$ cat src/rtl/timer_pkg.sv
// Shared state encoding and BCD limits for the bcd_timer slice.
// Pure declarations; no logic.
package timer_pkg;

    typedef enum logic [1:0] {
        ST_IDLE = 2'd0,
        ST_RUN  = 2'd1,
        ST_EDIT = 2'd2
    } state_e;

    localparam logic [3:0] BCD_MAX = 4'd9;

endpackage

$ cat src/rtl/button_sync.sv
// Active-low async push-button to one-cycle press pulse: two sync flops plus an edge flop.
// Pulse appears two edges after the low level is first sampled; no debounce.
module button_sync (
    input  logic clk_i,
    input  logic rst_i,
    input  logic btn_n_i,
    output logic pressed_o
);

    logic meta_q;
    logic sync_q;
    logic prev_q;

    always_ff @(posedge clk_i or posedge rst_i) begin
        if (rst_i) begin
            meta_q <= 1'b0;
            sync_q <= 1'b0;
            prev_q <= 1'b0;
        end else begin
            meta_q <= ~btn_n_i;
            sync_q <= meta_q;
            prev_q <= sync_q;
        end
    end

    assign pressed_o = sync_q & ~prev_q;

endmodule

$ cat src/rtl/hex.sv
// Nibble to 7-segment decoder, active-high segments, bit 0 = segment a ... bit 6 = segment g.
// Purely combinational.
module hex (
    input  logic [3:0] bcd_i,
    output logic [6:0] seg_o
);

    always_comb begin
        seg_o = 7'b0000000;
        case (bcd_i)
            4'h0: seg_o = 7'b0111111;
            4'h1: seg_o = 7'b0000110;
            4'h2: seg_o = 7'b1011011;
            4'h3: seg_o = 7'b1001111;
            4'h4: seg_o = 7'b1100110;
            4'h5: seg_o = 7'b1101101;
            4'h6: seg_o = 7'b1111101;
            4'h7: seg_o = 7'b0000111;
            4'h8: seg_o = 7'b1111111;
            4'h9: seg_o = 7'b1101111;
            4'hA: seg_o = 7'b1110111;
            4'hB: seg_o = 7'b1111100;
            4'hC: seg_o = 7'b0111001;
            4'hD: seg_o = 7'b1011110;
            4'hE: seg_o = 7'b1111001;
            4'hF: seg_o = 7'b1110001;
            default: seg_o = 7'b0000000;
        endcase
    end

endmodule

$ cat src/rtl/bcd_timer.sv
// N-digit BCD stopwatch / countdown with prescaled tick and per-digit preset editing.
// Digits update on the tick edge; button actions land one edge after their press pulse.
module bcd_timer
    import timer_pkg::*;
#(
    parameter int DIGITS   = 4,
    parameter int TICK_DIV = 1_000_000,
    parameter int CNT_W    = $clog2(TICK_DIV)
) (
    input  logic                      clk100_i,
    input  logic                      rst_i,
    input  logic                      start_stop_i,
    input  logic                      set_i,
    input  logic                      change_i,
    input  logic                      dir_i,
    output logic [4*DIGITS-1:0]       digits_o,
    output logic [7*DIGITS-1:0]       hex_o,
    output logic                      running_o,
    output logic                      edit_o,
    output logic [$clog2(DIGITS)-1:0] edit_digit_o,
    output logic                      expired_o
);

    localparam int               IDX_W      = $clog2(DIGITS);
    localparam logic [IDX_W-1:0] LAST_DIGIT = IDX_W'(DIGITS - 1);
    localparam logic [CNT_W-1:0] PRESC_TOP  = CNT_W'(TICK_DIV - 1);

    state_e              state_q, state_d;
    logic                dir_q, dir_d;
    logic [CNT_W-1:0]    presc_q, presc_d;
    logic [4*DIGITS-1:0] digits_q, digits_d;
    logic [IDX_W-1:0]    edit_q, edit_d;
    logic                expired_q, expired_d;

    logic                start_p;
    logic                set_p;
    logic                change_p;
    logic                tick;
    logic                expire;
    logic                start_blocked;
    logic [DIGITS-1:0]   carry;
    logic [DIGITS-1:0]   borrow;
    logic [DIGITS-1:0]   at_max;
    logic [DIGITS-1:0]   at_zero;
    logic [4*DIGITS-1:0] count_nx;
    logic [4*DIGITS-1:0] edit_nx;

    button_sync u_start_sync (
        .clk_i    (clk100_i),
        .rst_i    (rst_i),
        .btn_n_i  (start_stop_i),
        .pressed_o(start_p)
    );

    button_sync u_set_sync (
        .clk_i    (clk100_i),
        .rst_i    (rst_i),
        .btn_n_i  (set_i),
        .pressed_o(set_p)
    );

    button_sync u_change_sync (
        .clk_i    (clk100_i),
        .rst_i    (rst_i),
        .btn_n_i  (change_i),
        .pressed_o(change_p)
    );

    assign tick      = (state_q == ST_RUN) && (presc_q == PRESC_TOP);
    assign carry[0]  = tick & ~dir_q;
    assign borrow[0] = tick & dir_q;

    // Ripple carry/borrow chain; each digit also precomputes its edit-increment value.
    for (genvar k = 0; k < DIGITS; k++) begin : g_digit
        logic [3:0] cur;

        assign cur        = digits_q[4*k +: 4];
        assign at_max[k]  = (cur == BCD_MAX);
        assign at_zero[k] = (cur == 4'd0);

        if (k > 0) begin : g_chain
            assign carry[k]  = carry[k-1] & at_max[k-1];
            assign borrow[k] = borrow[k-1] & at_zero[k-1];
        end

        assign count_nx[4*k +: 4] = carry[k]  ? (at_max[k]  ? 4'd0    : cur + 4'd1) :
                                    borrow[k] ? (at_zero[k] ? BCD_MAX : cur - 4'd1) :
                                                cur;

        assign edit_nx[4*k +: 4] = (edit_q == IDX_W'(k)) ? (at_max[k] ? 4'd0 : cur + 4'd1) : cur;

        hex u_hex (
            .bcd_i(cur),
            .seg_o(hex_o[7*k +: 7])
        );
    end

    assign expire        = tick && dir_q && (count_nx == '0);
    assign start_blocked = dir_i && (digits_q == '0);

    always_comb begin
        state_d   = state_q;
        dir_d     = dir_q;
        digits_d  = digits_q;
        edit_d    = edit_q;
        expired_d = 1'b0;

        unique case (state_q)
            ST_IDLE: begin
                if (set_p) begin
                    state_d = ST_EDIT;
                    edit_d  = '0;
                end else if (start_p && !start_blocked) begin
                    state_d = ST_RUN;
                    dir_d   = dir_i;
                end
            end
            ST_RUN: begin
                if (set_p) begin
                    state_d  = ST_IDLE;
                    digits_d = '0;
                end else begin
                    digits_d = count_nx;
                    if (expire) begin
                        state_d   = ST_IDLE;
                        expired_d = 1'b1;
                    end else if (start_p) begin
                        state_d = ST_IDLE;
                    end
                end
            end
            ST_EDIT: begin
                if (change_p) begin
                    digits_d = edit_nx;
                end
                if (set_p) begin
                    if (edit_q == LAST_DIGIT) begin
                        state_d = ST_IDLE;
                        edit_d  = '0;
                    end else begin
                        edit_d = edit_q + IDX_W'(1);
                    end
                end
            end
            default: begin
                state_d = ST_IDLE;
            end
        endcase

        // Only advance while staying in RUN, so every run segment starts a full tick period.
        if (state_q == ST_RUN && state_d == ST_RUN) begin
            presc_d = tick ? '0 : presc_q + CNT_W'(1);
        end else begin
            presc_d = '0;
        end
    end

    always_ff @(posedge clk100_i or posedge rst_i) begin
        if (rst_i) begin
            state_q   <= ST_IDLE;
            dir_q     <= 1'b0;
            presc_q   <= '0;
            digits_q  <= '0;
            edit_q    <= '0;
            expired_q <= 1'b0;
        end else begin
            state_q   <= state_d;
            dir_q     <= dir_d;
            presc_q   <= presc_d;
            digits_q  <= digits_d;
            edit_q    <= edit_d;
            expired_q <= expired_d;
        end
    end

    assign digits_o     = digits_q;
    assign running_o    = (state_q == ST_RUN);
    assign edit_o       = (state_q == ST_EDIT);
    assign edit_digit_o = edit_q;
    assign expired_o    = expired_q;

endmodule

$ cat config.mk
export PLATFORM = asap7
export DESIGN_NAME = bcd_timer
export DESIGN_NICKNAME = d
export VERILOG_FILES = /design/src/rtl/timer_pkg.sv /design/src/rtl/button_sync.sv /design/src/rtl/hex.sv /design/src/rtl/bcd_timer.sv
export SDC_FILE = /design/constraint.sdc
export NUM_CORES = 1
export LEC_CHECK = 0
export ABC_AREA = 1
export BUFFER_PORTS_ARGS = -buffer_cell BUFx2_ASAP7_75t_R
export CAP_MARGIN = 20
export CORE_ASPECT_RATIO = 1.5
export CORE_UTILIZATION = 45
export CORNER = WC
export DETAILED_ROUTE_END_ITERATION = 7
export PLACE_DENSITY_LB_ADDON = 0.2
export SKIP_LAST_GASP = 1
export SYNTH_ARGS = -nofsm -noshare
export SYNTH_HDL_FRONTEND = slang
export SYNTH_SLANG_ARGS = --single-unit
$ cat constraint.sdc
# times in ps, capacitances in fF
create_clock -name clk100_i -period 1170 [get_ports clk100_i]
set_input_delay 58.5 -clock clk100_i [delete_from_list [all_inputs] [get_ports clk100_i]]
set_output_delay 58.5 -clock clk100_i [all_outputs]
set_load 1 [all_outputs]
==> run summary, run 1 <==
The run finished with clean final reports. The path class of the tightest hold or removal check is input port to register. CTS saw 51 sinks. For this design the total switching power over the nets is 0.000136 W. Cells fill 52.1% of the core in the end. For this block, the routed nets add up to 1370 um of wire. CTS placed an instance of BUFx4_ASAP7_75t_R at the clock tree root. The tools report the post-route worst hold slack as 5.70 ps. The highest metal layer carrying signal wires in the routed design is M5. The tools report the part of the power in combinational logic as 67.5%. The summed negative setup slack over all endpoints was 0 ps; the synthesized area per cell was 0.122 um2. Synthesis produced 566 cells.

The path type of the worst setup path was register to register. Before antenna repair, the detailed router went through 3 iterations. The data arrival time of the worst path was 825 ps; the number of inserted diodes was 0. In the synthesized netlist, the cells that appear most often are 74 x INVx1_ASAP7_75t_R, 66 x AO21x1_ASAP7_75t_R, 64 x NOR2x1_ASAP7_75t_R, 53 x NAND2x1_ASAP7_75t_R, 51 x DFFASRHQNx1_ASAP7_75t_R.

The height of the die is 17.2 um. Entering global routing, the biggest net connects 34 pins. IR analysis of the VDD net gives a maximum drop of 1.38 mV. The type of origin of the critical path is a register. The worst slew margin relative to its limit was 26.8%.

The design internal power came out at 0.000147 W. STA classifies the critical path endpoint as a register. For this design the ratio of total power to cell area is 3660 mW/mm2. The post-route netlist has 31.3% of its cells at a drive strength greater than 1. The mean number of vias per cell was 6.43; the sum of buffers and inverters on the critical path was 2.

The floorplan step set the die width to 12.1 um. TritonCTS built the clock tree. Critical path data required time: 1247 ps. At the pin with the least slew margin, the transition time is 234 ps.

The minimum setup slack after placement is 425 ps. The tools report the post-synthesis cell area as 68.9 um2. The number of H-tree branching levels is 2, and the share of synthesized flip-flops with an asynchronous set or reset is 100%. For the clock tree buffer depth, the log shows 2. The TritonCTS buffer count is 5, and the clock latency at the later pin of the worst-skew pair is 85 ps.

For the finished layout, the period the worst path requires is 748 ps. The worst path setup slack after routing is 422 ps. Post-detailed-placement half-perimeter wirelength: 1090 um.

Across the run, the number of max-cap violations was 0. The floorplan step defined a die boundary enclosing 208 um2. In this run the core area contains 55 standard-cell rows.

Relative to the synthesized area, the layout overhead comes to 12.7%. Total leakage power: 746 nW. Setup repair after global routing left no endpoint under its margin. The most used flip-flop cell after synthesis is DFFASRHQNx1_ASAP7_75t_R. The count of nets left with antenna violations once routing finished came out at 0. The library cell contributing the largest single delay on the critical path was DFFASRHQNx1_ASAP7_75t_R. For this run, the top clock speed supported by timing is 1340 MHz. Broken down by cell family, the worst path's largest delay share belongs to simple AND/OR/NAND/NOR gates. The most common cell in the synthesized netlist is INVx1_ASAP7_75t_R. The initial utilization of the core area, before any placement, comes to 46.2%. The detailed-routed wire length on M4 is 70 um, and the routed length per placed instance is 1.77 um.

The worst path uses 64.0% of the clock period. The net count of the finished layout is 670, and the largest fanout of any net on the critical path is 21. For this run, the total global-route usage over all layers was measured as 8.02%. The synthesized design spends more area on one cell type than any other, namely DFFASRHQNx1_ASAP7_75t_R. The run gives 473 um as the post-route M2 wirelength. Vias after detailed routing: 4983. The most repeated library cell on the critical path is NOR2x1_ASAP7_75t_R. Buffers inserted to repair hold after CTS numbered 7. Sorting the synthesized cells by area gives the leading types as DFFASRHQNx1_ASAP7_75t_R 28%, AO21x1_ASAP7_75t_R 8.4%, NOR2x1_ASAP7_75t_R 8.1%, NAND2x1_ASAP7_75t_R 6.7%, NOR2x2_ASAP7_75t_R 5.5%. After filler insertion, the fill cell instance count of the layout stands at 842. After synthesis, the netlist uses 39 different library cells. Of the total power, registers draw 23.9%. The run gives 4765 as the via count of the first global-routing pass. After clock tree synthesis, the repair step resized 0 gates. The total overflow left after global routing is 0. The run gives 0 as the max-slew violation total from the final report. Buffers placed on the I/O ports in this run total 54.

The M3 layer wire length in the routed design was 792 um; the post-synthesis sequential area ratio was 28.1%. The run gives 0 as the number of remaining DRC errors. Clock skew on the completed layout was measured at 6.72 ps. The first global-routing pass estimated 2240 um of wire. The logs give 1 for the warning count from the yosys run and 0 for the final setup violation count. The run gives 44 as the violation count after the first detailed-route iteration. Of the total power, the clock network draws 8.5%. Clock transition at the registers of the reported paths: 44 ps.

The synthesized flop and latch total was 51; the stage delay of the slowest cell on the critical path was 131 ps. Net switching is 48.0% of the power. The run gives 0 as the number of failing hold endpoints at the final stage. The count of buffers added by post-CTS timing repair for setup came out at 0.

Summed over its instances, the top area cell type makes up 28.1% of the synthesized netlist area. The congestion estimate from routability-driven global placement came to 0.564. The signal on the critical path passes through INVx2, NOR2x1, NAND2x1, NOR2x1, NAND3x2, NOR2x2, NAND2x2, NOR2x1, OAI22x1, NAND2x1, NOR2x1, NAND2x1, OAI21x1, BUFx3, NOR2x2. The floorplan step defined a core boundary enclosing 149 um2. The number of top-level pins came out at 55.
[flip-flops by register name, summed over array words and instances (netlist names)]
register,flops
u_start_sync.sync_q,1
dir_q,1
presc_q,20
u_set_sync.prev_q,1
u_set_sync.sync_q,1
state_q,2
edit_digit_o,2
u_start_sync.prev_q,1
digits_o,16
u_start_sync.meta_q,1
u_change_sync.prev_q,1
u_change_sync.meta_q,1
u_change_sync.sync_q,1
expired_o,1
u_set_sync.meta_q,1
[cells in the final DEF (no fill, tap or decap), types with 2 or more instances in the layout]
master                   count
NOR2x2_ASAP7_75t_R          26
OR3x1_ASAP7_75t_R           17
BUFx4_ASAP7_75t_R            5
AO21x1_ASAP7_75t_R          66
AO221x1_ASAP7_75t_R          2
AOI21x1_ASAP7_75t_R         13
NOR3x1_ASAP7_75t_R           4
BUFx2_ASAP7_75t_R           62
AND3x1_ASAP7_75t_R          17
AND2x2_ASAP7_75t_R          27
XOR2x2_ASAP7_75t_R          12
DFFASRHQNx1_ASAP7_75t_R     51
OAI22x1_ASAP7_75t_R          2
AOI22x1_ASAP7_75t_R         13
TIEHIx1_ASAP7_75t_R         51
XNOR2x2_ASAP7_75t_R          3
INVx2_ASAP7_75t_R           14
INVx1_ASAP7_75t_R           73
NAND3x1_ASAP7_75t_R          3
OA22x2_ASAP7_75t_R           4
NOR2x1_ASAP7_75t_R          64
OA21x2_ASAP7_75t_R          27
INVx3_ASAP7_75t_R            2
NAND2x2_ASAP7_75t_R         13
NAND2x1_ASAP7_75t_R         53
NOR3x2_ASAP7_75t_R           3
OAI21x1_ASAP7_75t_R         24
NAND3x2_ASAP7_75t_R          2
[metrics by stage]
| stage | total power [W] | cell area [um2] | cells |
|---|---|---|---|
| floorplan | 0.000219 | 71.1 | 616 |
| global placement | 0.000260 | 76.2 | 760 |
| detailed placement | 0.000261 | 76.2 | 760 |
| CTS | 0.000286 | 77.7 | 775 |
| global route | 0.000297 | 77.7 | 775 |
| finish | 0.000284 | 77.7 | 775 |
[worst paths after layout]
check	startpoint	end	slack (ps)	cells past startpoint
worst max-delay path	presc_q[6]	presc_q[13]	422	15
worst min-delay path	dir_i	dir_q	6	2
worst max register to register	presc_q[6]	presc_q[13]	422	15
worst min register to register	u_start_sync.meta_q	u_start_sync.sync_q	67	1
max in group asynchronous	rst_i	presc_q[6]	957	4
min in group asynchronous	rst_i	u_set_sync.meta_q	21	3
[layer usage]
layer / up-vias / global-route usage [%]
M7: - / 0
M2: 2788 / 15.9
M4: 38 / 1.35
M3: 196 / 19.2
M5: 0 / 1.87
M6: 0 / 0
M1: 1961 / -
[kinds of logic after synthesis]
family	Yosys count	synth area share (%)
simple gates	236	35.9
compound gates	152	23.2
buf+inv	111	9.27
flops	51	28.1
xor+xnor	15	3.49
other cells	1	0.0635
[power by group through the flow]
stage | combinational [W] | clock, W | sequential (W)
floorplan | 0.000169 | 0 | 0.0000504
global placement | 0.000191 | 0 | 0.0000687
detailed placement | 0.000192 | 0 | 0.0000690
CTS | 0.000193 | 0.0000248 | 0.0000680
global route | 0.000202 | 0.0000259 | 0.0000693
finish | 0.000192 | 0.0000243 | 0.0000679
[final cells by class]
class / count / area [um2] / area share [%]
sequential: 51 / 19.3 / 24.9
inverter: 89 / 4.17 / 5.37
multi-input combinational: 403 / 43.2 / 55.6
clock inverter: 1 / 0.0729 / 0.0939
clock buffer: 7 / 0.889 / 1.15
tap: 110 / 3.21 / 4.13
tie: 51 / 2.23 / 2.87
timing repair buffer: 63 / 4.61 / 5.93
Power figures use the tool's default switching activity.
==> run 2: changes to the inputs <==
--- a/config.mk
+++ b/config.mk
@@ -5,7 +5,7 @@
 export SDC_FILE = /design/constraint.sdc
 export NUM_CORES = 1
 export LEC_CHECK = 0
-export ABC_AREA = 1
+export ABC_AREA = 0
 export BUFFER_PORTS_ARGS = -buffer_cell BUFx2_ASAP7_75t_R
 export CAP_MARGIN = 20
 export CORE_ASPECT_RATIO = 1.5
==> constraint.sdc (replaced) <==
# times in ps, capacitances in fF
create_clock -name clk100_i -period 632 [get_ports clk100_i]
set_input_delay 31.6 -clock clk100_i [delete_from_list [all_inputs] [get_ports clk100_i]]
set_output_delay 31.6 -clock clk100_i [all_outputs]
set_load 1 [all_outputs]
==> run 2 against run 1 <==
The flow now finishes with violations (setup timing). Total power increased by 93%. Sequential power increased by 47%. Critical path depth decreased by 5. Synthesized cell count decreased by 2.3%. Clock skew increased by 1.3 ps. Sequential cell count unchanged. Clock power increased by 72%. Via count increased by 20%. Fmax increased by 17%. Setup slack got worse by 430 ps. Hold slack improved by 3.3 ps.
==> run summary, run 2 <==
For the area after detailed placement, the log shows 78.9 um2. The worst hold path belongs to the class input port to register. Leaving out fill and tap cells, the most frequent cells in the layout are 151 x BUFx2_ASAP7_75t_R, 52 x INVx1_ASAP7_75t_R, 51 x DFFASRHQNx1_ASAP7_75t_R, 51 x TIEHIx1_ASAP7_75t_R, 44 x AO21x1_ASAP7_75t_R. The clock passes through at most 2 buffers.

After detailed routing, the number of vias per cell comes to 7.16. TritonCTS built the clock tree. Leaving out fill and tap cells, the most frequent cell in the layout is BUFx2_ASAP7_75t_R. The count of nets left with antenna violations once routing finished came out at 0.

The number of failing hold endpoints at the final stage came out at 0. The residual overflow from global routing came out at 0. In this run the vertical extent of the chip is 16.9 um. Entering global routing, the biggest net connects 34 pins. The routed length per placed instance was 1.94 um; the top achievable clock speed was 1560 MHz. STA classifies the critical path endpoint as a register.

In this run the horizontal extent of the chip is 11.9 um. The synthesis-to-layout area growth came out at 21.9%. Summed over all cells, the static leakage comes to 852 nW.

The worst path in the final design needs a cycle of 641 ps, including I/O delays and setup. The synthesized area per cell works out to 0.120 um2. The violation count after the first detailed-route iteration is 96, and the net count of the finished layout is 730. The register with the most flip-flops in the layout has 20 of them.

For the worst setup path, the data required time is 695 ps. The tree built by TritonCTS fans out to 51 sinks. Counting every instance in the synthesized netlist gives 553. TritonCTS created 5 clock buffers. The count of port buffers added during placement came out at 54.

The HPWL after detailed placement is 1260 um. For this design the ratio of total power to cell area is 6750 mW/mm2. The number of cells on the worst reg-to-reg path came out at 10. Cells with a size suffix above 1 make up 39.4% of the layout. Largest fanout of any net on the critical path: 4.

The final setup skew came out at 8.06 ps. The path type of the worst setup path was register to register. Prior to clock tree synthesis, the placed netlist has a worst setup slack of -13.8 ps. Once layout is done, the placed cells without fillers occupy 81.2 um2. Counting instances in the post-synthesis netlist gives the leading cell types as 53 x INVx1_ASAP7_75t_R, 51 x DFFASRHQNx1_ASAP7_75t_R, 44 x AO21x1_ASAP7_75t_R, 41 x BUFx2_ASAP7_75t_R, 37 x OA21x2_ASAP7_75t_R. The floorplan has 54 rows. For this configuration, the core starts out at a cell density of 46.2%. The repair_antennas step left the layout with diodes totalling 0. The flip-flop cell with the highest count after synthesis is DFFASRHQNx1_ASAP7_75t_R. The cell count of the worst hold path works out to 5. CTS placed an instance of BUFx4_ASAP7_75t_R at the clock tree root. Fill cells in the final layout number 824. Post-synthesis cell area: 66.6 um2. Of the synthesized area, sequential elements account for 29.0%. The worst slew margin relative to its limit is 30.5%. Most common cell in the synthesized netlist: INVx1_ASAP7_75t_R. The tools report the final setup violation count as 2. The share of synthesized flip-flops with an asynchronous set or reset was 100%. At the end of routability-driven placement, the weighted congestion stood at 0.613. After detailed routing, the number of remaining DRC violations is 0. Clock-pin slew was measured on the worst setup and hold paths at 50 ps. The number of H-tree branching levels was 2; the max-slew violation total from the final report was 0. At the worst endpoint, the arrival time is 704 ps. At the pin with the least slew margin, the transition time is 222 ps. The number of top-level pins is 55, and the power after layout is 0.000548 W. Type of origin of the critical path: a register.

The pre-antenna-repair detailed-routing pass consisted of 6 iterations. The tools report the worst path setup slack after routing as -8.72 ps. The die covers 202 um2. The tools report the wire length reported by the detailed router as 1620 um. The later pin in the worst-skew pair is clocked with a latency of 88 ps.

The run finished, with violations left. The first global-routing pass estimated 2580 um of wire. Setup total negative slack on the finished layout was measured at -15.9 ps. In the post-synthesis netlist, the biggest area contributors are DFFASRHQNx1_ASAP7_75t_R 29%, AO21x1_ASAP7_75t_R 5.8%, OA21x2_ASAP7_75t_R 5.7%, NAND2x1_ASAP7_75t_R 4.7%, BUFx2_ASAP7_75t_R 4.5%. In the finished design, the share of the clock period the worst path needs comes to 101%.

In this run, synthesis produced a sequential element count of 51. For the vias after detailed routing, the log shows 5963. Counting distinct cell types in the post-synthesis netlist gives 33.

Setup repair after global routing could not meet its margin everywhere. The checks that failed: setup timing. The share of the synthesized area in the top cell type was 29.0%. In this run the standard cell core region covers 144 um2. The via count of the first global-routing pass was 5587; the peak ir drop on the vdd network was 2.75 mV. DFFASRHQNx1_ASAP7_75t_R takes more of the synthesized area than any other cell. Max-cap violations in this run came to 0. The tools report the global routing usage summed across all routing layers as 9.76%.

The tools report the warning count from the yosys run as 1. Register ranked first by flip-flop count: presc_q.
[run 2: cell types whose count changed after synthesis, moves of 14 or more]
cell | before | now
OR3x1_ASAP7_75t_R | 17 | 32
OR4x1_ASAP7_75t_R | 1 | 23
NOR2x2_ASAP7_75t_R | 26 | 0
AO21x1_ASAP7_75t_R | 66 | 44
BUFx2_ASAP7_75t_R | 15 | 41
INVx1_ASAP7_75t_R | 74 | 53
NOR2x1_ASAP7_75t_R | 64 | 27
NAND2x1_ASAP7_75t_R | 53 | 36
AND4x1_ASAP7_75t_R | 1 | 15
OR2x2_ASAP7_75t_R | 0 | 15
[run 2: what timing repair did]
action / in CTS / in global routing
resized for setup: 3 / 1
pin swaps: 15 / 9
hold buffers: 11 / 1
gates cloned: 0 / 0
setup endpoints to repair: 3 / 5
setup buffers: 2 / 5
endpoints found under the hold margin: 37 / 1
[run 2: kinds of logic (layout without fill, tap and decap cells)]
kind of cell / Yosys count / count (layout) / synth area share (%)
and+or+nand+nor: 219 / 219 / 30.5
AOI/OAI and AO/OA: 170 / 170 / 28.5
buffers and inverters: 97 / 219 / 8.36
DFF: 51 / 51 / 29.0
xor gates and xnor gates: 15 / 15 / 3.61
other: 1 / 51 / 0.0657
[run 2: final timing paths]
check                                startpoint                   end  slack [ps]
max                                  presc_q[4]           presc_q[19]          -9
min                                    change_i  u_change_sync.meta_q           9
max reg2reg                          presc_q[4]           presc_q[19]          -9
min reg2reg                u_change_sync.meta_q  u_change_sync.sync_q          67
max in group asynchronous                 rst_i            presc_q[5]         440
min in group asynchronous                 rst_i     u_set_sync.meta_q          15
[run 2: area by class of cell]
class                   instances  area, um2  share of cell area [%]
clock inverters                 3      0.335                   0.413
flip-flops and latches         51       19.3                    23.8
clock buffers                   5      0.510                   0.629
inverters                      53       2.33                    2.87
well taps                     108       3.15                    3.88
multi-input cells             404       41.7                    51.3
tie cells                      51       2.23                    2.75
repair buffers                158       11.6                    14.3
[run 2: per-layer routing]
metal  up-vias  GRT usage (%)  wire length [um]
M1        2271              -                 -
M2        3252           18.8               483
M3         386           23.6               923
M4          54           1.73               158
M5           0           2.47                52
M6           0              0                 0
M7           -              0                 0
[run 2: report_power, final]
part / leakage, nW / internal (W) / switching, W
Combinational: 728 / 0.000198 / 0.000208
Clock: 14.3 / 0.0000141 / 0.0000277
Sequential: 110 / 0.0000777 / 0.0000217
[run 2: through the flow]
| step | cells | utilization [%] | hold WS (ps) |
|---|---|---|---|
| floorplan | 603 | - | 19.1 |
| global placement | 806 | 54.7 | 42.6 |
| detailed placement | 806 | 54.7 | 42.9 |
| CTS | 827 | 56.0 | 0.146 |
| global route | 833 | 56.3 | 6.30 |
| finish | 833 | 56.3 | 8.99 |
[run 2: worst max-delay path, cell delays in order, from the launching register on]
cell and delay, ps:
DFFASRHQNx1_ASAP7_75t_R 99, OR5x1_ASAP7_75t_R 83, BUFx3_ASAP7_75t_R 38, OR5x1_ASAP7_75t_R 78
OR3x1_ASAP7_75t_R 53, OR3x1_ASAP7_75t_R 51, OR2x2_ASAP7_75t_R 39, OR3x1_ASAP7_75t_R 48
OR3x1_ASAP7_75t_R 53, XNOR2x2_ASAP7_75t_R 46, AND2x2_ASAP7_75t_R 27
==> run 3: changes to the inputs <==
--- a/config.mk
+++ b/config.mk
@@ -13,7 +13,10 @@
 export CORNER = WC
 export DETAILED_ROUTE_END_ITERATION = 7
 export PLACE_DENSITY_LB_ADDON = 0.2
+export SETUP_SLACK_MARGIN = 10.0
 export SKIP_LAST_GASP = 1
 export SYNTH_ARGS = -nofsm -noshare
 export SYNTH_HDL_FRONTEND = slang
+export SYNTH_HIERARCHICAL = 1
+export SYNTH_MINIMUM_KEEP_SIZE = 0
 export SYNTH_SLANG_ARGS = --single-unit
==> run 3 against run 2 <==
The flow still finishes with violations (setup timing). Critical path type unchanged. Count of clock-buffer cells in the layout unchanged. Sequential power decreased by 2%. Total power increased by 9.9%. Clock skew increased by 0.28 ps. Fmax decreased by 0.66%. Global-route usage decreased by 0.43 points. Highest routed layer unchanged. Synthesized area increased by 6.7%. Register-to-register slack got worse by 4 ps. Final cell count increased by 5.4%.
==> run summary, run 3 <==
The run finished, with violations left. The checks that failed: setup timing. Leaving out fill and tap cells, the most frequent cells in the layout are 151 x BUFx2_ASAP7_75t_R, 60 x INVx1_ASAP7_75t_R, 51 x DFFASRHQNx1_ASAP7_75t_R, 51 x TIEHIx1_ASAP7_75t_R.

For the residual overflow from global routing, the log shows 0. The tools report the total leakage power as 922 nW. Summing the areas of all compound-gate instances in the mapped netlist gives 24.6% of the synthesized area.

The first TritonRoute pass finished after 4 iterations. After synthesis the netlist holds a flip-flop and latch count of 51. The placer's final routability congestion estimate was 0.582. Register ranked first by flip-flop count: presc_q.

The number of top-level pins was 55; the power per cell area was 7080 mW/mm2. Broken down by cell family, the worst path's largest delay share belongs to simple AND/OR/NAND/NOR gates. The period utilization is 102%. The worst setup path is of the register to register kind. The number of different library cells used by synthesis comes to 41.

The stage delay of the slowest cell on the critical path works out to 102 ps. In the synthesized netlist the dominant register cell turns out to be DFFASRHQNx1_ASAP7_75t_R. The logs give 1550 MHz for the top achievable clock speed and 46.0% for the starting density of the core.

CTS placed an instance of BUFx4_ASAP7_75t_R at the clock tree root. The xor and xnor fraction of the mapped netlist area was 3.86%. The sum of buffers and inverters on the critical path works out to 1. The violation count after the first detailed-route iteration was 229. The wire length reported by the detailed router was 1670 um.

After Yosys synthesis, full adders, half adders and majority gates account for 0.739% of the synthesized area. In the detailed route, the total length drawn on M4 is 138 um. The net count of the finished layout is 772. At the end of the flow the core is filled with cells to 55.1%.

The antenna violation net count after detailed routing is 0. The tools report the max-slew violation total from the final report as 0. Clock tree synthesis found a total of 51 sinks. The die span in x is 12.3 um.

For the number of placed instances, taps included, the log shows 843. By area the synthesized netlist is led by DFFASRHQNx1_ASAP7_75t_R 27%, AO21x1_ASAP7_75t_R 5.4%, OR3x1_ASAP7_75t_R 5.4%, OA211x2_ASAP7_75t_R 5.1%, AND3x1_ASAP7_75t_R 5.1%. Measured along the y axis, the die boundary spans 17.4 um. STA classifies the critical path endpoint as a register. After synthesis, the share of flip-flops with an asynchronous set or reset is 100%. The most common cell after layout, fill and taps aside is BUFx2_ASAP7_75t_R. The tools report the summed negative setup slack over all endpoints as -15.0 ps. The die outline area was 213 um2. Setup repair after global routing could not meet its margin everywhere. The Yosys step of the flow raised 39 warnings.

The slew at the pin closest to its max-slew limit is 159 ps, and the placeable core region is 154 um2. The share of layout cells above drive strength 1 works out to 39.7%. For the critical path data required time, the log shows 692 ps.

The maximum number of pins on one net before global-route repair is 23. The register with the most flip-flops in the layout has 20 of them. The combinational family with the most area after synthesis is simple AND/OR/NAND/NOR gates. The post-detailed-placement half-perimeter wirelength is 1250 um, and the M3 layer wire length in the routed design is 934 um. The mean number of vias per cell is 7.14, and the count of port buffers added during placement is 54. Setup violations remaining at the end of the flow were counted as 3. The TritonCTS buffer count is 5, and the global routing usage summed across all routing layers is 9.34%. CTS built an H-tree with a depth of 2.

Across all layers, the routed design uses 6272 vias. Clock latency on the worst-skew pair, taken at its later pin, is 88 ps. The worst pin sits at a relative slew slack of 50.3%. Relative to the synthesized area, the layout overhead comes to 19.7%. STA puts the critical path data arrival time at 705 ps. For this run, the register share of the synthesized area comes to 27.2%. The commonest cells after synthesis are 62 x INVx1_ASAP7_75t_R, 51 x DFFASRHQNx1_ASAP7_75t_R, 44 x AO21x1_ASAP7_75t_R, 44 x OR3x1_ASAP7_75t_R, 41 x AND3x1_ASAP7_75t_R. For this run, the number of standard cells in the final layout without fillers is 878.

Summed over all instances, the cell type with the most area after synthesis is DFFASRHQNx1_ASAP7_75t_R. For this design, the slowest cell found on the critical path is DFFASRHQNx1_ASAP7_75t_R. The worst path setup slack after routing came out at -13.0 ps. The share of the synthesized area in the top cell type works out to 27.2%. The final setup skew was 8.33 ps; the largest fanout of any net on the critical path was 6.

Counting I/O delays and the setup requirement, the final critical path takes 645 ps. The logs give 864 for the filler cell count and 0 for the number of remaining DRC errors. The run gives 0 as the number of failing hold endpoints at the final stage.

The first global-routing pass estimated 2670 um of wire. The area after detailed placement came out at 82.1 um2. Across the run, the number of max-cap violations was 0.

TritonCTS built the clock tree. The clock transition at the registers of the reported paths is 47 ps, and the routed length per placed instance is 1.90 um. The synthesized instance count was 598; the post-route M2 wirelength was 532 um. The via count of the first global-routing pass came out at 5810. The path class of the tightest hold or removal check is input port to asynchronous set/reset pin. The tools report the type of origin of the critical path as a register. The signal on the critical path passes through OR5x1, NOR2x1, AND4x2, BUFx4f, AND5x1, AO33x2, AND2x2, OA22x2, AND4x1, AND3x1. For the number of standard-cell rows in the floorplan, the log shows 56. The finished cells cover 85.0 um2. The cell area that synthesis handed to floorplanning was 71.0 um2.

The peak ir drop on the vdd network is 3.14 mV. INVx1_ASAP7_75t_R is the most common cell in the netlist. The clock tree buffer depth was 2; the post-synthesis simple-gate area fraction was 32.9%. The number of inserted diodes was 0; the synthesized area per cell was 0.119 um2.
## run 3: layout make-up
type	instances	area (um2)	share of cell area, %
clock buffer	5	0.510	0.600
clock inverter	2	0.160	0.189
inverter	71	3.41	4.01
multi-input combinational	426	44.1	51.9
sequential	51	19.3	22.7
tap	112	3.27	3.84
tie	51	2.23	2.62
timing repair buffer	160	12.0	14.1
## run 3: per-layer routing
layer	vias to the layer above	GRT usage, %	share of wire, %
M1	2435	-	-
M2	3399	18.8	32
M3	365	21.7	56
M4	73	1.49	8.3
M5	0	2.94	3.7
M6	0	0	0
M7	-	0	0
## run 3: logic make-up after synthesis
| family | count (synthesis) |
|---|---|
| DFF | 51 |
| xor gates and xnor gates | 17 |
| and+or+nand+nor | 248 |
| AOI/OAI and AO/OA | 157 |
| buffers and inverters | 117 |
| other | 4 |
| adders and majority gates | 4 |
## run 3: what timing repair did
action,CTS,global route
hold buffers,12,0
setup buffers,4,11
gates cloned,0,1
resized for setup,2,8
hold endpoints to repair,34,0
endpoints found under the setup margin,7,14
pin swaps,8,11
## run 3: path summary, 6_finish.rpt
| path | cells after the start | end | start | slack, ps |
|---|---|---|---|---|
| max | 10 | expired_o | presc_q[4] | -13 |
| min | 3 | presc_q[4] | rst_i | 6 |
| max reg2reg | 10 | expired_o | presc_q[4] | -13 |
| min reg2reg | 1 | u_start_sync/sync_q | u_start_sync/meta_q | 68 |
| max in group asynchronous | 4 | digits_o[11] | rst_i | 465 |
| min in group clk100_i | 3 | dir_q | dir_i | 6 |
## run 3: per-stage QoR
stage          hold WS, ps  worst slack (ps)  power (W)
2_1_floorplan         14.3             -53.3   0.000474
3_3_place_gp          42.8             0.732   0.000554
3_5_place_dp          42.9             -10.9   0.000559
4_1_cts               3.43             -4.07   0.000598
5_1_grt               2.76             -22.1   0.000629
6_report              5.62             -13.0   0.000602
## run 3: worst reg2reg max path, stage delays in order (launching register included)
cell,delay (ps)
DFFASRHQNx1_ASAP7_75t_R,102
OR5x1_ASAP7_75t_R,98
NOR2x1_ASAP7_75t_R,27
AND4x2_ASAP7_75t_R,70
BUFx4f_ASAP7_75t_R,42
AND5x1_ASAP7_75t_R,68
AO33x2_ASAP7_75t_R,49
AND2x2_ASAP7_75t_R,31
OA22x2_ASAP7_75t_R,31
AND4x1_ASAP7_75t_R,58
AND3x1_ASAP7_75t_R,43
## run 3: power by group
part,internal (W),switching [W]
clock network,0.0000125,0.0000246
registers,0.0000799,0.0000177
logic,0.000226,0.000240
total,0.000319,0.000282
